The PDK used here is ASAP7 with modified .lib files: the timing, capacitance and power values were changed, while the .lef, .gds and wire RC files are unchanged. All results below are for the modified .lib, and differ from what the original PDK gives.

===== src/rtl/seq_detect_pkg.sv =====
// seq_detect_pkg
// Shared constants and types for the parametrised serial pattern detector.
//   PAT_DEFAULT : pattern loaded at reset when the instantiator does not override it
//   N_MIN/N_MAX : legal range of the pattern length N
//   mode_e      : detection mode decoded from the overlap input
package seq_detect_pkg;

  localparam int unsigned N_MIN       = 2;
  localparam int unsigned N_MAX       = 32;
  localparam logic [3:0]  PAT_DEFAULT = 4'b1001;

  typedef enum logic {
    NON_OVERLAP = 1'b0,
    OVERLAP     = 1'b1
  } mode_e;

endpackage


===== src/rtl/seq_detect_param_hist_shift.sv =====
// seq_hist_shift
// N-bit history shift register plus a count of how many history bits are valid.
// Ports:
//   i_clk           : clock, rising edge
//   i_reset         : synchronous active-high reset (history and fill cleared)
//   i_shift         : shift i_din into the LSB of the history
//   i_clear         : zero the fill count (wins over i_shift for the count only)
//   i_din           : serial bit
//   o_hist          : current history, most recent bit in the LSB
//   o_full          : all N history bits are valid
//   o_full_on_shift : history will be full once the current shift lands
module seq_hist_shift #(
  parameter int unsigned N = 4
) (
  input  logic         i_clk,
  input  logic         i_reset,
  input  logic         i_shift,
  input  logic         i_clear,
  input  logic         i_din,
  output logic [N-1:0] o_hist,
  output logic         o_full,
  output logic         o_full_on_shift
);

  localparam int unsigned FILL_W = $clog2(N + 1);

  logic [N-1:0]      r_hist;
  logic [FILL_W-1:0] r_fill;
  logic              w_full;

  assign w_full = (r_fill == FILL_W'(N));

  always_ff @(posedge i_clk) begin
    if (i_reset) begin
      r_hist <= '0;
      r_fill <= '0;
    end else begin
      if (i_shift) begin
        r_hist <= {r_hist[N-2:0], i_din};
      end
      // A clear on the same edge as a shift still shifts the bit in; only the
      // validity count restarts.
      if (i_clear) begin
        r_fill <= '0;
      end else if (i_shift && !w_full) begin
        r_fill <= r_fill + FILL_W'(1);
      end
    end
  end

  assign o_hist          = r_hist;
  assign o_full          = w_full;
  assign o_full_on_shift = w_full | (r_fill == FILL_W'(N - 1));

endmodule


===== src/rtl/seq_detect_param.sv =====
// seq_detect_param
// Serial bit-pattern detector: compares the last N accepted bits of din with a
// run-time loadable pattern and emits a registered one-cycle match pulse.
// Optional feature macro: SEQ_DETECT_CNT_EN builds the saturating match
// counter; without it match_cnt is tied to zero (ports are identical).
// Parameters:
//   N       : pattern length, N_MIN..N_MAX (2..32)
//   PAT_RST : pattern value after reset
//   CNT_W   : match counter width
// Ports:
//   clk       : clock, rising edge
//   reset     : synchronous active-high reset
//   din       : serial data bit
//   din_valid : din accepted on this edge
//   overlap   : 1 = overlapping detection, 0 = non-overlapping
//   pat_load  : load pat_in into the pattern register (overrides din_valid)
//   pat_in    : new pattern, first-received bit in the MSB
//   d_out     : registered match pulse
//   match_cnt : saturating match count
module seq_detect_param
  import seq_detect_pkg::*;
#(
  parameter int unsigned   N       = 4,
  parameter logic [N-1:0]  PAT_RST = N'(PAT_DEFAULT),
  parameter int unsigned   CNT_W   = 8
) (
  input  logic             clk,
  input  logic             reset,
  input  logic             din,
  input  logic             din_valid,
  input  logic             overlap,
  input  logic             pat_load,
  input  logic [N-1:0]     pat_in,
  output logic             d_out,
  output logic [CNT_W-1:0] match_cnt
);

  mode_e        w_mode;
  logic         w_accept;
  logic         w_clear;
  logic         w_match;
  logic [N-1:0] w_hist;
  logic [N-1:0] w_hist_n;
  logic         w_full;
  logic         w_full_on_shift;

  logic [N-1:0] r_pat;
  logic         r_d_out;

  assign w_mode   = mode_e'(overlap);
  assign w_accept = din_valid & ~pat_load;
  assign w_hist_n = {w_hist[N-2:0], din};

  // Match is judged on the history as it will be after this bit lands, so the
  // pulse can be registered on the same edge that accepts the bit.
  assign w_match  = w_accept & w_full_on_shift & (w_hist_n == r_pat);

  // Non-overlap mode restarts the fill count after a match; a pattern load
  // discards any partial history.
  assign w_clear  = pat_load | (w_match & (w_mode == NON_OVERLAP));

  seq_hist_shift #(
    .N (N)
  ) u_hist (
    .i_clk           (clk),
    .i_reset         (reset),
    .i_shift         (w_accept),
    .i_clear         (w_clear),
    .i_din           (din),
    .o_hist          (w_hist),
    .o_full          (w_full),
    .o_full_on_shift (w_full_on_shift)
  );

  always_ff @(posedge clk) begin
    if (reset) begin
      r_pat <= PAT_RST;
    end else if (pat_load) begin
      r_pat <= pat_in;
    end
  end

  always_ff @(posedge clk) begin
    if (reset) begin
      r_d_out <= 1'b0;
    end else begin
      r_d_out <= w_match;
    end
  end

  assign d_out = r_d_out;

`ifdef SEQ_DETECT_CNT_EN
  logic [CNT_W-1:0] r_cnt;

  always_ff @(posedge clk) begin
    if (reset) begin
      r_cnt <= '0;
    end else if (w_match && (r_cnt != '1)) begin
      r_cnt <= r_cnt + CNT_W'(1);
    end
  end

  assign match_cnt = r_cnt;
`else
  assign match_cnt = '0;
`endif

endmodule


===== config.mk =====
export PLATFORM = asap7
export DESIGN_NAME = seq_detect_param
export DESIGN_NICKNAME = d
export VERILOG_FILES = /design/src/rtl/seq_detect_pkg.sv /design/src/rtl/seq_detect_param_hist_shift.sv /design/src/rtl/seq_detect_param.sv
export SDC_FILE = /design/constraint.sdc
export NUM_CORES = 1
export LEC_CHECK = 0
export BUFFER_PORTS_ARGS = -buffer_cell BUFx2_ASAP7_75t_R
export CAP_MARGIN = 10
export CORE_UTILIZATION = 51
export CORNER = TC
export CTS_BUF_LIST = BUFx4_ASAP7_75t_R BUFx8_ASAP7_75t_R BUFx16f_ASAP7_75t_R
export DETAILED_ROUTE_END_ITERATION = 8
export PLACE_DENSITY = 0.78
export SETUP_SLACK_MARGIN = 20.0
export SKIP_LAST_GASP = 1
export SLEW_MARGIN = 20
export SYNTH_ARGS = -nofsm -noshare
export SYNTH_HDL_FRONTEND = slang
export SYNTH_HIERARCHICAL = 1
export SYNTH_MINIMUM_KEEP_SIZE = 0
export SYNTH_SLANG_ARGS = --single-unit
export TC_NLDM_LIB_FILES = /design/modified/asap7sc7p5t_AO_RVT_TT_nldm_211120.lib /design/modified/asap7sc7p5t_INVBUF_RVT_TT_nldm_220122.lib /design/modified/asap7sc7p5t_OA_RVT_TT_nldm_211120.lib /design/modified/asap7sc7p5t_SIMPLE_RVT_TT_nldm_211120.lib /design/modified/asap7sc7p5t_SEQ_RVT_TT_nldm_220123.lib

===== constraint.sdc =====
# times in ps, capacitances in fF
create_clock -name clk -period 300 [get_ports clk]
set_input_delay 15 -clock clk [delete_from_list [all_inputs] [get_ports clk]]
set_output_delay 15 -clock clk [all_outputs]
set_load 1 [all_outputs]

===== asap7_excerpts/config.mk =====
# Excerpt of asap7/config.mk
# The design's config.mk overrides what is set with ?=.
export DONT_USE_CELLS          = *x1p*_ASAP7* *xp*_ASAP7*
export DONT_USE_CELLS          += SDF* ICG*
export IO_PLACER_H             ?= M4
export IO_PLACER_V             ?= M5
export PLACE_DENSITY ?= 0.60
export MIN_ROUTING_LAYER       ?= M2
export MIN_CLK_ROUTING_LAYER   ?= M4
export MAX_ROUTING_LAYER       ?= M7

===== asap7_excerpts/tech.lef =====
# Excerpt of asap7/lef/asap7_tech_1x_201209.lef
LAYER M2
  TYPE ROUTING ;
  DIRECTION HORIZONTAL ;
  WIDTH 0.018 ;
  PITCH 0.045 0.036 ;
END M2
LAYER M3
  TYPE ROUTING ;
  DIRECTION VERTICAL ;
  PITCH 0.036 ;
  WIDTH 0.018 ;
END M3
LAYER M4
  TYPE ROUTING ;
  DIRECTION HORIZONTAL ;
  PITCH 0.048 ;
  WIDTH 0.024 ;
END M4
LAYER M5
  TYPE ROUTING ;
  DIRECTION VERTICAL ;
  PITCH 0.048 ;
  WIDTH 0.024 ;
END M5
LAYER M6
  TYPE ROUTING ;
  DIRECTION HORIZONTAL ;
  PITCH 0.064 ;
  WIDTH 0.032 ;
END M6
LAYER M7
  TYPE ROUTING ;
  DIRECTION VERTICAL ;
  PITCH 0.064 ;
  WIDTH 0.032 ;
  TYPE ROUTING ;
  DIRECTION VERTICAL ;
END M7
# Excerpt of asap7/lef/asap7sc7p5t_28_R_1x_220121a.lef
SITE asap7sc7p5t
  CLASS CORE ;
  SIZE 0.054 BY 0.270 ;
END asap7sc7p5t

===== asap7_excerpts/setRC.tcl =====
# Excerpt of asap7/setRC.tcl
# kohm/um and fF/um, for estimates until the routed wires are extracted.
set_layer_rc -layer M2 -resistance 4.62311E-02 -capacitance 1.84542E-01
set_layer_rc -layer M3 -resistance 3.63251E-02 -capacitance 1.53955E-01
set_layer_rc -layer M4 -resistance 2.03083E-02 -capacitance 1.89434E-01
set_layer_rc -layer M5 -resistance 1.93005E-02 -capacitance 1.71593E-01
set_layer_rc -layer M6 -resistance 1.18619E-02 -capacitance 1.76146E-01
set_layer_rc -layer M7 -resistance 1.25311E-02 -capacitance 1.47030E-01
set_wire_rc -signal -resistance 3.23151E-02 -capacitance 1.73323E-01
set_wire_rc -clock -resistance 5.13971E-02 -capacitance 1.44549E-01

===== asap7_excerpts/modified/cells.lib =====
/* modified .lib (not the original values) */
/* An excerpt, not the whole library; the values are the modified ones that the flow read. It holds,
   for a selection of cell families, the type with the most total area after synthesis (run 1). It
   also covers part of the worst setup path after layout (run 1). Some of that path's arcs have
   their delay table, with only the index points near the path's slews and loads. Where several
   tables fit an arc's edges, the slowest sets its delay; tables that set no delay on this path are
   left out. Further tables are examples, with their first few index points only. All files have the
   units and conditions of the first. Other cells, attributes and tables are omitted. */
/* /design/modified/asap7sc7p5t_AO_RVT_TT_nldm_211120.lib (modified) */
library (asap7sc7p5t_AO_RVT_TT_nldm_211120) {
  delay_model : table_lookup;
  capacitive_load_unit (1,ff);
  leakage_power_unit : "1pW";
  time_unit : "1ps";
  voltage_unit : "1V";
  nom_voltage : 0.7;
  lu_table_template (delay_template_7x7_x1) {
    variable_1 : input_net_transition;
    variable_2 : total_output_net_capacitance;
  }
  cell (AO21x1_ASAP7_75t_R) {
    area : 0.08748;
    leakage_power () {
      value : 84.9331;
    }
    pin (Y) {
      direction : output;
      function : "(A1 * A2) + (B)";
    }
    pin (A1) {
      direction : input;
      capacitance : 0.483742;
    }
    pin (A2) {
      direction : input;
      capacitance : 0.495917;
    }
    pin (B) {
      direction : input;
      capacitance : 0.496541;
    }
  }
  cell (AO21x2_ASAP7_75t_R) {
    area : 0.10206;
    pin (Y) {
      direction : output;
      function : "(A1 * A2) + (B)";
      timing () {
        related_pin : "B";
        timing_sense : positive_unate;
        timing_type : combinational;
        when : "(!A1 * A2)";
        cell_fall (delay_template_7x7_x1) {
          index_1 ("5, 10, 20");
          index_2 ("1.44, 2.88, 5.76");
          values ( \
            "18.2661, 20.7747, 24.9178", \
            "19.1732, 21.6809, 25.8227", \
            "21.0164, 23.5413, 27.6849" \
          );
        }
      }
    }
    pin (A1) {
      direction : input;
      capacitance : 0.484015;
    }
    pin (A2) {
      direction : input;
      capacitance : 0.497466;
    }
    pin (B) {
      direction : input;
      capacitance : 0.498028;
    }
  }
}
/* /design/modified/asap7sc7p5t_INVBUF_RVT_TT_nldm_220122.lib (modified) */
library (asap7sc7p5t_INVBUF_RVT_TT_nldm_211120) {
  lu_table_template (delay_template_7x7_x1) {
    variable_1 : input_net_transition;
    variable_2 : total_output_net_capacitance;
  }
  cell (BUFx2_ASAP7_75t_R) {
    area : 0.0729;
    leakage_power () {
      value : 62.756;
    }
    pin (Y) {
      direction : output;
      function : "A";
      timing () {
        related_pin : "A";
        timing_sense : positive_unate;
        timing_type : combinational;
        cell_rise (delay_template_7x7_x1) {
          index_1 ("5, 10");
          index_2 ("1.44, 2.88");
          values ( \
            "13.0257, 15.576", \
            "14.393, 16.8897" \
          );
        }
      }
    }
    pin (A) {
      direction : input;
      capacitance : 0.502222;
    }
  }
  cell (INVx1_ASAP7_75t_R) {
    area : 0.04374;
    leakage_power () {
      value : 27.6258;
    }
    pin (Y) {
      direction : output;
      function : "!A";
      timing () {
        related_pin : "A";
        timing_sense : negative_unate;
        timing_type : combinational;
        cell_rise (delay_template_7x7_x1) {
          index_1 ("40, 80, 160");
          index_2 ("1.44, 2.88");
          values ( \
            "14.903, 20.33", \
            "20.2488, 27.8933", \
            "27.5794, 38.2039" \
          );
        }
      }
    }
    pin (A) {
      direction : input;
      capacitance : 0.700519;
    }
  }
}
/* /design/modified/asap7sc7p5t_OA_RVT_TT_nldm_211120.lib (modified) */
library (asap7sc7p5t_OA_RVT_TT_nldm_211120) {
  lu_table_template (delay_template_7x7_x1) {
    variable_1 : input_net_transition;
    variable_2 : total_output_net_capacitance;
  }
  power_lut_template (power_template_7x7_x1) {
    variable_1 : input_transition_time;
    variable_2 : total_output_net_capacitance;
  }
  cell (OA211x2_ASAP7_75t_R) {
    area : 0.11664;
    leakage_power () {
      value : 109.328;
    }
    pin (Y) {
      direction : output;
      function : "(A1 * B * C) + (A2 * B * C)";
      internal_power () {
        related_pin : "C";
        when : "(!A1 * A2 * B)";
        rise_power (power_template_7x7_x1) {
          index_1 ("5, 10, 20");
          index_2 ("1.44, 2.88");
          values ( \
            "0.197047, 0.20352", \
            "0.194983, 0.201601", \
            "0.193513, 0.199624" \
          );
        }
      }
    }
    pin (A1) {
      direction : input;
      capacitance : 0.546663;
    }
    pin (A2) {
      direction : input;
      capacitance : 0.578937;
    }
    pin (B) {
      direction : input;
      capacitance : 0.441069;
    }
    pin (C) {
      direction : input;
      capacitance : 0.452988;
    }
  }
  cell (OA21x2_ASAP7_75t_R) {
    area : 0.10206;
    pin (Y) {
      direction : output;
      function : "(A1 * B) + (A2 * B)";
      timing () {
        related_pin : "B";
        timing_sense : positive_unate;
        timing_type : combinational;
        when : "(A1 * !A2)";
        cell_rise (delay_template_7x7_x1) {
          index_1 ("5, 10, 20");
          index_2 ("1.44, 2.88");
          values ( \
            "17.2163, 20.1217", \
            "18.1254, 21.0295", \
            "19.9336, 22.833" \
          );
        }
      }
    }
    pin (A1) {
      direction : input;
      capacitance : 0.621246;
    }
    pin (A2) {
      direction : input;
      capacitance : 0.655078;
    }
    pin (B) {
      direction : input;
      capacitance : 0.641372;
    }
  }
}
/* /design/modified/asap7sc7p5t_SIMPLE_RVT_TT_nldm_211120.lib (modified) */
library (asap7sc7p5t_SIMPLE_RVT_TT_nldm_211120) {
  lu_table_template (delay_template_7x7_x1) {
    variable_1 : input_net_transition;
    variable_2 : total_output_net_capacitance;
  }
  power_lut_template (power_template_7x7_x1) {
    variable_1 : input_transition_time;
    variable_2 : total_output_net_capacitance;
  }
  cell (AND3x1_ASAP7_75t_R) {
    area : 0.08748;
    pin (Y) {
      direction : output;
      function : "(A * B * C)";
      timing () {
        related_pin : "B";
        timing_sense : positive_unate;
        timing_type : combinational;
        cell_rise (delay_template_7x7_x1) {
          index_1 ("20, 40");
          index_2 ("0.72, 1.44");
          values ( \
            "21.3531, 24.3645", \
            "24.5072, 27.6217" \
          );
        }
      }
    }
    pin (A) {
      direction : input;
      capacitance : 0.701808;
    }
    pin (B) {
      direction : input;
      capacitance : 0.658088;
    }
    pin (C) {
      direction : input;
      capacitance : 0.657225;
    }
  }
  cell (AND5x2_ASAP7_75t_R) {
    area : 0.2916;
    leakage_power () {
      value : 93.8098;
    }
    pin (Y) {
      direction : output;
      function : "(A * B * C * D * E)";
    }
    pin (A) {
      direction : input;
      capacitance : 1.18692;
    }
    pin (B) {
      direction : input;
      capacitance : 1.12928;
    }
    pin (C) {
      direction : input;
      capacitance : 1.1636;
    }
    pin (D) {
      direction : input;
      capacitance : 1.12767;
    }
    pin (E) {
      direction : input;
      capacitance : 1.11257;
    }
  }
  cell (NAND2x1_ASAP7_75t_R) {
    area : 0.08748;
    leakage_power () {
      value : 56.566;
    }
    pin (Y) {
      direction : output;
      function : "(!A) + (!B)";
      timing () {
        related_pin : "A";
        timing_sense : negative_unate;
        timing_type : combinational;
        cell_rise (delay_template_7x7_x1) {
          index_1 ("5, 10, 20");
          index_2 ("0.72, 1.44, 2.88");
          values ( \
            "13.4902, 17.3437, 24.8596", \
            "15.7203, 19.7002, 27.1911", \
            "20.4759, 24.3809, 31.9645" \
          );
        }
      }
      internal_power () {
        related_pin : "B";
        rise_power (power_template_7x7_x1) {
          index_1 ("5, 10, 20");
          index_2 ("0.72, 1.44");
          values ( \
            "0.127971, 0.133061", \
            "0.122936, 0.126925", \
            "0.117956, 0.120991" \
          );
        }
      }
    }
    pin (A) {
      direction : input;
      capacitance : 0.752539;
    }
    pin (B) {
      direction : input;
      capacitance : 0.752652;
    }
  }
  cell (NOR2x1_ASAP7_75t_R) {
    area : 0.08748;
    leakage_power () {
      value : 36.9283;
    }
    pin (Y) {
      direction : output;
      function : "(!A * !B)";
    }
    pin (A) {
      direction : input;
      capacitance : 0.871183;
    }
    pin (B) {
      direction : input;
      capacitance : 0.884947;
    }
  }
  cell (NOR2x2_ASAP7_75t_R) {
    area : 0.1458;
    pin (Y) {
      direction : output;
      function : "(!A * !B)";
      timing () {
        related_pin : "B";
        timing_sense : negative_unate;
        timing_type : combinational;
        cell_fall (delay_template_7x7_x1) {
          index_1 ("10, 20, 40");
          index_2 ("1.44, 2.88, 5.76");
          values ( \
            "8.99059, 11.397, 16.1704", \
            "11.5677, 14.6461, 19.6163", \
            "15.1097, 19.3467, 25.8159" \
          );
        }
      }
    }
    pin (A) {
      direction : input;
      capacitance : 1.67979;
    }
    pin (B) {
      direction : input;
      capacitance : 1.78422;
    }
  }
  cell (OR2x2_ASAP7_75t_R) {
    area : 0.08748;
    leakage_power () {
      value : 142.677;
    }
    pin (Y) {
      direction : output;
      function : "(A) + (B)";
      timing () {
        related_pin : "B";
        timing_sense : positive_unate;
        timing_type : combinational;
        cell_rise (delay_template_7x7_x1) {
          index_1 ("5, 10, 20");
          index_2 ("1.44, 2.88");
          values ( \
            "15.737, 18.7264", \
            "17.2322, 20.274", \
            "20.1804, 23.1422" \
          );
        }
      }
    }
    pin (A) {
      direction : input;
      capacitance : 0.461112;
    }
    pin (B) {
      direction : input;
      capacitance : 0.473895;
    }
  }
  cell (TIELOx1_ASAP7_75t_R) {
    area : 0.04374;
    leakage_power () {
      value : 1.5397;
    }
    pin (L) {
      direction : output;
      function : "0";
    }
  }
  cell (XOR2x1_ASAP7_75t_R) {
    area : 0.17496;
    leakage_power () {
      value : 197.26;
    }
    pin (Y) {
      direction : output;
      function : "(A * !B) + (!A * B)";
      timing () {
        related_pin : "A";
        timing_sense : positive_unate;
        timing_type : combinational;
        when : "!B";
        cell_rise (delay_template_7x7_x1) {
          index_1 ("5, 10, 20");
          index_2 ("0.72, 1.44, 2.88");
          values ( \
            "18.7366, 22.1731, 28.5733", \
            "20.6003, 23.9695, 30.3905", \
            "24.1044, 27.4399, 33.8389" \
          );
        }
      }
    }
    pin (A) {
      direction : input;
      capacitance : 1.74685;
    }
    pin (B) {
      direction : input;
      capacitance : 1.75097;
    }
  }
}
/* /design/modified/asap7sc7p5t_SEQ_RVT_TT_nldm_220123.lib (modified) */
library (asap7sc7p5t_SEQ_RVT_TT_nldm_220123) {
  lu_table_template (delay_template_7x7) {
    variable_1 : input_net_transition;
    variable_2 : total_output_net_capacitance;
  }
  power_lut_template (passive_power_template_7x1) {
    variable_1 : input_transition_time;
  }
  cell (DFFHQNx1_ASAP7_75t_R) {
    area : 0.2916;
    leakage_power () {
      value : 105.679;
    }
    pin (QN) {
      direction : output;
      function : "IQN";
      timing () {
        related_pin : "CLK";
        timing_sense : non_unate;
        timing_type : rising_edge;
        cell_fall (delay_template_7x7) {
          index_1 ("10, 20, 40");
          index_2 ("2.88, 5.76");
          values ( \
            "77.6744, 93.5805", \
            "81.8615, 97.7716", \
            "89.0651, 104.978" \
          );
        }
      }
    }
    pin (CLK) {
      direction : input;
      capacitance : 0.479483;
      internal_power () {
        when : "(!D * !QN)";
        fall_power (passive_power_template_7x1) {
          index_1 ("5, 10, 20");
          values ( \
            "0.504977, 0.501956, 0.496765" \
          );
        }
      }
    }
    pin (D) {
      direction : input;
      capacitance : 0.56441;
    }
    ff (IQN,IQNN) {
      clocked_on : "CLK";
      next_state : "!D";
    }
  }
}

Results with the modified .lib:
# ---- Cells and area after synthesis (run 1), for the excerpt's cell types
# cell_type count area_um2
set synth_cell_usage {}
lappend synth_cell_usage {DFFHQNx1 12 3.499}
lappend synth_cell_usage {OA211x2 7 0.816}
lappend synth_cell_usage {NAND2x1 8 0.700}
lappend synth_cell_usage {BUFx2 8 0.583}
lappend synth_cell_usage {INVx1 13 0.569}
lappend synth_cell_usage {AND5x2 1 0.292}
lappend synth_cell_usage {AO21x1 3 0.262}
lappend synth_cell_usage {OR2x2 3 0.262}
lappend synth_cell_usage {OA21x2 2 0.204}
lappend synth_cell_usage {AND3x1 2 0.175}
lappend synth_cell_usage {NOR2x1 2 0.175}
lappend synth_cell_usage {XOR2x1 1 0.175}
lappend synth_cell_usage {NOR2x2 1 0.146}
lappend synth_cell_usage {AO21x2 1 0.102}
lappend synth_cell_usage {TIELOx1 1 0.044}
lappend synth_cell_usage {{other types (8)} 12 1.385}
lappend synth_cell_usage {{all cells} 77 9.390}

# ---- Cell delays on the worst setup path of the routed design (run 1)
# With extracted wires. A load is pins plus wire; the timer also models wire resistance, so a delay can differ from the table's value at that load.
dict set report layout_launch {
  path_kind {reg-to-reg}
  launch_clock_arrival_ps 35.4
}
# cell_type pins edge_in_out wire_delay_in_ps in_slew_ps fanout load_fF arc_delay_ps
set layout_arcs {}
lappend layout_arcs {DFFHQNx1 CLK->QN rise->fall 0.0 12.1 5 4.12 85.3}
lappend layout_arcs {INVx1 A->Y fall->rise 0.2 56.9 3 1.94 19.3}
lappend layout_arcs {AND3x1 B->Y rise->rise 0.1 22.9 1 0.51 20.9}
lappend layout_arcs {OR2x2 B->Y rise->rise 0.0 9.6 1 0.75 15.6}
lappend layout_arcs {OA21x2 B->Y rise->rise 0.1 7.1 1 0.73 16.2}
lappend layout_arcs {AND4x1 D->Y rise->rise 0.0 7.9 2 2.11 30.3}
lappend layout_arcs {AO21x1 A1->Y rise->rise 0.3 22.1 1 1.83 18.1}
lappend layout_arcs {NOR2x2 B->Y rise->fall 0.1 15.0 4 3.06 13.2}
lappend layout_arcs {AND5x1 E->Y fall->fall 0.2 17.3 1 0.70 22.3}
lappend layout_arcs {AO21x2 B->Y fall->fall 0.1 7.3 1 0.60 17.2}
dict set report layout_capture {
  t_arrival_ps 294.9
  required_ps 332.6
  path_slack_ps 37.7
}

Results with the modified .lib:
==> flow_summary_export.csv, run 1 <==
group,metric,value,unit
outcome,status,"completed",
routing,routed_via_density,5.178,
hold_path,holdCritStartpoint,"din",
timing,fmax,3813,MHz
clock_tree,cts_tree,"built",
die,die_area,38.01,um2
routing,vias,611,
timing,whs,1.485,ps
die,core,16.62,um2
layout,synthToLayoutAreaGrowth,20.43,%
clock_tree,clk_pin_slew,12,ps
hold_path,min_to,"u_hist/o_hist[0]",
synth,synthCells,73,
timing,fin_crit_sh,0.8743,
clock_tree,root_buffer,"BUFx4",
routing,drt-initial-drc-count,13,
placement,place.gp.congestion,0.5199,
setup_path,critPathCaptureType,"register",
hold_path,hp-class,"primary input to register",
timing,setup_viol,0,
setup_path,cpPeakStageDelay,85,ps
clock_tree,cts_setup_buffers,0,
die,die_height,6.165,um
pwr,p_sw,23.27,uW
pwr,powerDensity,9207,nW/um2
routing,firstDrtPassIters,2,
pwr,switching_share,0.2371,
global_routing,grt_pass1_wl,232,um
timing,tns,0,ps
die,rows,15,
die,start_util,0.5325,
die,fp.dieW,6.165,um
timing,tightest_slew,62.91,ps
layout,diodes,0,
clock_tree,cts_max_path_buffers,2,
timing,slew_headroom,0.8034,
die,io_pins,19,
placement,place_inst,111,
clock_tree,htree_levels,1,
clock_tree,numCtsBuffers,3,
pwr,total_leakage_power,4.902,nW
clock_tree,cts_resized,0,
layout,final_cell_mix,"13 x BUFx2, 12 x INVx1, 11 x DFFHQNx1, 8 x TIELOx1, 7 x NAND2x1",
placement,hpwl,108.2,um
pwr,p_int,74.85,uW
synth,yosys_warnings,33,
setup_path,cp_slowest_cell,"DFFHQNx1",
global_routing,grt_use_total,0.05179,
setup_path,crit_path_max_fanout,5,
pwr,pwr-share-clk,0.427,
flow_run,max-cap-violations,0,
timing,min_period,262.3,ps
routing,drt-total-wl,135,um
pwr,combPwrFrac,0.143,
pwr,vdd_ir_drop_max,1986,uV
global_routing,grt_overflow,0,
setup_path,crit_path_start_kind,"register",
clock_tree,postCtsHoldBufs,3,
routing,drcViolationCount,0,
global_routing,grt_max_degree,11,
setup_path,rr_worst_depth,9,
timing,slew_violations,0,
setup_path,worst-endpoint-required,333,ps
clock_tree,clock-sinks,11,
synth,avgSynthCellArea,0.1212,um2
setup_path,crit_arrival,295,ps
layout,nNetsFinal,99,
layout,finalNonFillerCells,118,
setup_path,rr_startpoint,"u_hist/r_fill[0]",
placement,io_buffers,10,
global_routing,first_global_vias,613,
timing,hold_viol_final,0,
routing,avgRoutedWirePerCell,1.144,um
setup_path,path_cells,"INVx1, AND3x1, OR2x2, OA21x2, AND4x1, AO21x1, NOR2x2, AND5x1, AO21x2",
setup_path,reg2reg_slack,38,ps
clock_tree,insertion_delay,36,ps
setup_path,r2r_end,"u_hist/r_fill[2]",
setup_path,worstSetupPathType,"register to register",
timing,skew,1.202,ps
layout,drive_gt1_frac,0.4091,
routing,antenna_left,0,
hold_path,hold_depth,2,
layout,final_common_cell,"BUFx2",
timing,rsz0062_at_grt,"no",
pwr,sequentialPowerShare,0.430,
synth,syn_area,8.850,um2
## worst max-delay path, delay by kind of cell, from the launching register on
| family | cells | cell delay, ps |
|---|---|---|
| compound gates | 3 | 52 |
| buf+inv | 1 | 19 |
| flops | 1 | 85 |
| simple gates | 5 | 102 |
## how the worst max path moves through the flow
stage                                 from          endpoint  cells after the start
after global placement    u_hist/r_fill[0]  u_hist/r_fill[2]                      9
final                     u_hist/r_fill[0]  u_hist/r_fill[2]                      9
after floorplan           u_hist/r_fill[0]  u_hist/r_fill[2]                      8
after global routing      u_hist/r_fill[0]  u_hist/r_fill[2]                      9
after detailed placement  u_hist/r_fill[0]  u_hist/r_fill[2]                      9
after CTS                 u_hist/r_fill[0]  u_hist/r_fill[2]                      9
## state kept, by name, indices dropped and copies added, names as in the netlist
signal / count
r_pat: 4
u_hist/o_hist: 3
u_hist/r_fill: 3
d_out: 1
## layout make-up
type | instances | area, um2
multi-input cells | 40 | 4.345
clock buffers | 4 | 0.4082
inverters | 12 | 0.5249
flip-flops and latches | 11 | 3.208
well taps | 30 | 0.8748
tie cells | 8 | 0.3499
repair buffers | 13 | 0.9477
fillers | 95 | 5.963
## stage by stage
stage | util | setup WS, ps | cell area (um2) | power (mW)
2_1_floorplan | - | 50.59 | 9.156 | 0.05494
3_3_place_gp | 0.6035 | 42.46 | 10.03 | 0.05605
3_5_place_dp | 0.6035 | 39.89 | 10.03 | 0.05627
4_1_cts | 0.6412 | 38.11 | 10.66 | 0.09809
5_1_grt | 0.6412 | 31.50 | 10.66 | 0.1005
6_report | 0.6412 | 37.72 | 10.66 | 0.09813
## power groups by stage
stage / Clock [mW] / Sequential (mW) / Combinational [mW]
after floorplan: 0 / 0.0429 / 0.0120
after global placement: 0 / 0.0432 / 0.0129
after detailed placement: 0 / 0.0432 / 0.0131
after CTS: 0.0420 / 0.0422 / 0.0138
after global routing: 0.0434 / 0.0423 / 0.0147
final: 0.0419 / 0.0422 / 0.0140
## metal layers
metal / routed length, um / GRT usage / up-vias
M2: 49 / 0.09840 / 311
M3: 64 / 0.09723 / 38
M4: 16 / 0.03428 / 10
M6: 0 / 0 / 0
M7: 0 / 0 / -
M1: - / - / 252
M5: 6 / 0.02670 / 0
(Power assumes the default switching activity.)
==> run 2, diff against run 1 <==
ABC_AREA = 1   (was unset)
CORE_UTILIZATION = 53   (was 51)
PLACE_DENSITY = 0.79   (was 0.78)
Results with the modified .lib:
==> flow_summary_export.csv, run 2 <==
group,metric,value,unit
outcome,status,"completed",
synth,syn_area,10.24,um2
clock_tree,numCtsBuffers,3,
routing,drcViolationCount,0,
layout,nNetsFinal,114,
hold_path,holdCritStartpoint,"reset",
routing,avgRoutedWirePerCell,1.090,um
timing,rsz0062_at_grt,"no",
pwr,powerDensity,8455,nW/um2
timing,setup_viol,0,
layout,final_common_cell,"BUFx2",
global_routing,grt_max_degree,8,
layout,fin_area,12.31,um2
routing,antenna_left,0,
timing,fin_crit_sh,0.8513,
pwr,p_sw,26.27,uW
layout,final_cell_mix,"19 x BUFx2, 12 x INVx1, 11 x DFFHQNx1, 9 x OA21x2, 8 x TIELOx1",
layout,largest_reg_flops,4,
pwr,total_leakage_power,5.510,nW
layout,finalNonFillerCells,133,
timing,slew_headroom,0.7727,
global_routing,grt_pass1_wl,254,um
placement,place_inst,120,
routing,route.m4.wl,14,um
setup_path,cpPeakStageDelay,92,ps
timing,whs,1.507,ps
die,core,17.50,um2
setup_path,crit_arrival,277,ps
die,fp.dieW,6.394,um
hold_path,hp-class,"primary input to register",
setup_path,worstSetupPathType,"register to register",
routing,wl_m3,61,um
routing,m2Wirelength,60,um
die,io_pins,19,
setup_path,crit_path_max_fanout,4,
routing,vias,663,
pwr,sequentialPowerShare,0.403,
layout,top_register,"r_pat",
layout,diodes,0,
routing,drt-total-wl,145,um
setup_path,cp_slowest_cell,"DFFHQNx1",
routing,routed_via_density,4.985,
routing,firstDrtPassIters,2,
clock_tree,htree_levels,1,
pwr,combPwrFrac,0.189,
setup_path,path_cells,"INVx1, AND3x1, NOR2x2, INVx2, NAND3x2, AOI211x1, AO31x2, NOR2x1, INVx1, AO21x1, AOI21x1",
layout,synthToLayoutAreaGrowth,20.23,%
placement,hpwl,116.7,um
setup_path,path_common_cell,"INVx1",
placement,dpl-instance-area,11.24,um2
global_routing,grt_use_total,0.05109,
global_routing,first_global_vias,630,
timing,skew,1.085,ps
pwr,p_int,77.77,uW
clock_tree,clk_pin_slew,12,ps
die,start_util,0.5850,
clock_tree,cts_resized,0,
timing,tns,0,ps
pwr,vdd_ir_drop_max,1826,uV
setup_path,rr_startpoint,"u_hist/r_fill[1]",
placement,io_buffers,10,
synth,yosys_warnings,33,
setup_path,crit_path_start_kind,"register",
global_routing,grt_overflow,0,
die,rows,15,
flow_run,max-cap-violations,0,
synth,avgSynthCellArea,0.1248,um2
die,die_height,6.394,um
timing,slew_violations,0,
die,die_area,40.88,um2
layout,drive_gt1_frac,0.5049,
timing,hold_viol_final,0,
timing,fmax,3916,MHz
clock_tree,cts_tree,"built",
routing,drt-initial-drc-count,8,
synth,synthCells,82,
clock_tree,clock-sinks,11,
clock_tree,insertion_delay,36,ps
pwr,switching_share,0.2525,
clock_tree,root_buffer,"BUFx4",
placement,place.gp.congestion,0.4958,
setup_path,startpoint,"u_hist/r_fill[1]",
pwr,pwr-share-clk,0.407,
setup_path,worst-endpoint-required,322,ps
setup_path,critPathCaptureType,"register",
clock_tree,cts_max_path_buffers,2,
timing,min_period,255.4,ps
timing,tightest_slew,72.75,ps
run 2: path summary, 6_finish.rpt:
path	endpoint	slack [ps]	cells after the start
worst min register to register	u_hist/o_hist[2]	75	2
worst max-delay path	u_hist/r_fill[0]	45	11
worst max register to register	u_hist/r_fill[0]	45	11
worst min-delay path	d_out	2	3
run 2: cell type report:
type                    instances  area (um2)
inverters                      17      0.9623
clock buffers                   4      0.4082
fillers                        96       5.190
repair buffers                 20       1.473
multi-input cells              43       5.030
flip-flops and latches         11       3.208
well taps                      30      0.8748
tie cells                       8      0.3499
run 2: worst max-delay path: cells and delay by family, from the launching register on:
family	cells	cell delay, ps
flops	1	92
simple gates	4	60
compound gates	4	54
buf+inv	3	34
run 2: timing repair:
| item | CTS | global route |
|---|---|---|
| setup buffers | 0 | 0 |
| endpoints found under the hold margin | 5 | 0 |
| hold buffers | 9 | 0 |
run 2: per-stage QoR:
stage / setup WS [ps] / util / total power, mW
finish: 44.61 / 0.7033 / 0.1040
global route: 32.76 / 0.7033 / 0.1064
CTS: 45.15 / 0.7033 / 0.1039
detailed placement: 38.33 / 0.6425 / 0.06011
global placement: 38.95 / 0.6425 / 0.05988
floorplan: 52.67 / - / 0.05936
run 2: power by group through the flow:
stage / logic [mW] / registers [mW] / clock network, mW
floorplan: 0.0168 / 0.0425 / 0
global placement: 0.0170 / 0.0429 / 0
detailed placement: 0.0172 / 0.0429 / 0
CTS: 0.0196 / 0.0420 / 0.0423
global route: 0.0207 / 0.0420 / 0.0437
finish: 0.0197 / 0.0420 / 0.0424
run 2: per-layer routing:
layer,part of all wire,GRT usage,vias to the layer above
M1,-,-,279
M2,0.41,0.1104,335
M3,0.42,0.08391,35
M4,0.097,0.02551,14
M5,0.055,0.03545,0
M6,0,0,0
M7,0,0,-
==> run 3, diff against run 2 <==
CORE_UTILIZATION = 50   (was 53)
CTS_BUF_LIST = BUFx8_ASAP7_75t_R   (was BUFx4_ASAP7_75t_R BUFx8_ASAP7_75t_R BUFx16f_ASAP7_75t_R)
GPL_TIMING_DRIVEN = 0   (was unset)
PLACE_DENSITY = 0.78   (was 0.79)
clock period = 205 ps   (was 300 ps; I/O delays follow)
Results with the modified .lib:
==> flow_summary_export.csv, run 3 (same netlist as run 2, synthesis figures left out) <==
group,metric,value,unit
setup_path,crit_path_max_fanout,3,
layout,top_register,"r_pat",
die,die_area,42.56,um2
setup_path,path_cells,"BUFx6f, AND3x4, NOR2x2, INVx2, NAND3x2, AOI211x1, AO31x2, NOR2x2, INVx2, AO21x1, AOI21x1",
setup_path,crit_path_start_kind,"register",
clock_tree,clk_pin_slew,9,ps
global_routing,grt_max_degree,8,
setup_path,worstSetupPathType,"register to register",
clock_tree,htree_levels,1,
timing,tightest_slew,51.68,ps
layout,largest_reg_flops,4,
clock_tree,insertion_delay,32,ps
timing,rsz0062_at_grt,"yes",
clock_tree,clock-sinks,11,
setup_path,worst-path-buf-inv,3,
layout,nNetsFinal,127,
pwr,vdd_ir_drop_max,5579,uV
placement,hpwl,125,um
routing,firstDrtPassIters,3,
timing,fin_crit_sh,1.081,
clock_tree,numCtsBuffers,3,
die,fp.dieW,6.524,um
routing,routed_via_density,4.514,
layout,synthToLayoutAreaGrowth,35.76,%
die,die_height,6.524,um
clock_tree,cts_max_path_buffers,2,
placement,io_buffers,9,
pwr,power,176.9,uW
pwr,total_leakage_power,6.960,nW
timing,min_period,221.6,ps
routing,drcViolationCount,0,
clock_tree,root_buffer,"BUFx8",
pwr,powerDensity,12730,nW/um2
setup_path,cp_slowest_cell,"DFFHQNx1",
global_routing,grt_pass1_wl,269,um
routing,antenna_left,0,
placement,place_inst,130,
die,rows,16,
setup_path,critPathCaptureType,"register",
outcome,violations,"negative setup slack",
layout,drive_gt1_frac,0.5776,
layout,final_common_cell,"BUFx2",
layout,final_cell_mix,"25 x BUFx2, 11 x INVx1, 11 x DFFHQNx1, 9 x OA21x2, 8 x TIELOx1",
setup_path,cpPeakStageDelay,64,ps
timing,slew_headroom,0.8385,
hold_path,hp-class,"primary input to register",
timing,finalWorstSetupSlack,-16.63,ps
routing,vias,668,
timing,skew,0.6331,ps
setup_path,crit_family,"flip-flops",
setup_path,crit_arrival,238,ps
global_routing,first_global_vias,683,
placement,place.gp.congestion,0.4971,
setup_path,worst-endpoint-required,222,ps
die,core,19.36,um2
timing,hold_viol_final,0,
timing,fmax,4512,MHz
routing,avgRoutedWirePerCell,1.081,um
routing,drt-initial-drc-count,4,
routing,drt-total-wl,160,um
layout,finalNonFillerCells,148,
global_routing,grt_use_total,0.05244,
die,start_util,0.5286,
layout,diodes,0,
timing,setup_viol,4,
layout,n_fill_cell,121,
timing,slew_violations,0,
die,io_pins,19,
clock_tree,cts_tree,"built",
layout,utilization,0.7176,
timing,tns,-40.78,ps
outcome,status,"complete, but fails checks",
global_routing,grt_overflow,0,
flow_run,max-cap-violations,0,
run 3: path summary, 6_finish.rpt:
kind,startpoint,to,slack [ps],depth (start not counted)
setup / recovery,u_hist/r_fill[0],u_hist/r_fill[0],-17,11
hold / removal,pat_in[3],r_pat[3],2,4
setup reg to reg,u_hist/r_fill[0],u_hist/r_fill[0],-17,11
hold reg to reg,u_hist/o_hist[0],u_hist/o_hist[1],74,2
run 3: timing repair:
action | 4_1_cts | 5_1_grt
endpoints found under the setup margin | 4 | 4
hold buffers | 8 | 0
setup buffers | 6 | 0
hold endpoints to repair | 5 | 0
resized for setup | 2 | 0
pin swaps | 5 | 1
run 3: stage by stage:
stage	setup slack [ps]	cell area (um2)	hold WS [ps]
after global routing	-25.55	13.89	2.284
after detailed placement	-54.97	12.19	16.11
after floorplan	-39.22	10.60	6.854
after global placement	-53.06	12.19	15.83
final	-16.63	13.89	1.797
after CTS	-17.70	13.89	0.7218
run 3: metal layers:
layer	GRT usage	vias to the layer above	wire length (um)
M1	-	305	-
M7	0	-	0
M5	0.03689	0	13
M2	0.09857	324	59
M6	0	0	0
M3	0.1033	24	77
M4	0.01900	15	9
run 3: final cells by class:
type | instances | area (um2) | area share
clock buffer | 3 | 0.5249 | 0.03778
inverter | 17 | 0.9914 | 0.07135
tap | 32 | 0.9331 | 0.06716
clock inverter | 1 | 0.04374 | 0.003148
timing repair buffer | 23 | 1.764 | 0.1270
sequential | 11 | 3.208 | 0.2309
multi-input combinational | 43 | 5.088 | 0.3662
buffer | 10 | 0.9914 | 0.07135
tie | 8 | 0.3499 | 0.02518
run 3: where the power goes:
group	switching, mW	leakage, nW	internal (mW)	total (mW)
Clock	0.0235	0.343	0.0577	0.0812
Sequential	0.00176	1.13	0.0595	0.0613
Combinational	0.0160	5.49	0.0184	0.0344
run 3: worst reg2reg max path, delay by kind of cell, from the launching register on:
kind	cells	stage delay, ps
DFF	1	64
AOI/OAI and AO/OA	4	54
buffers and inverters	3	32
and+or+nand+nor	4	56
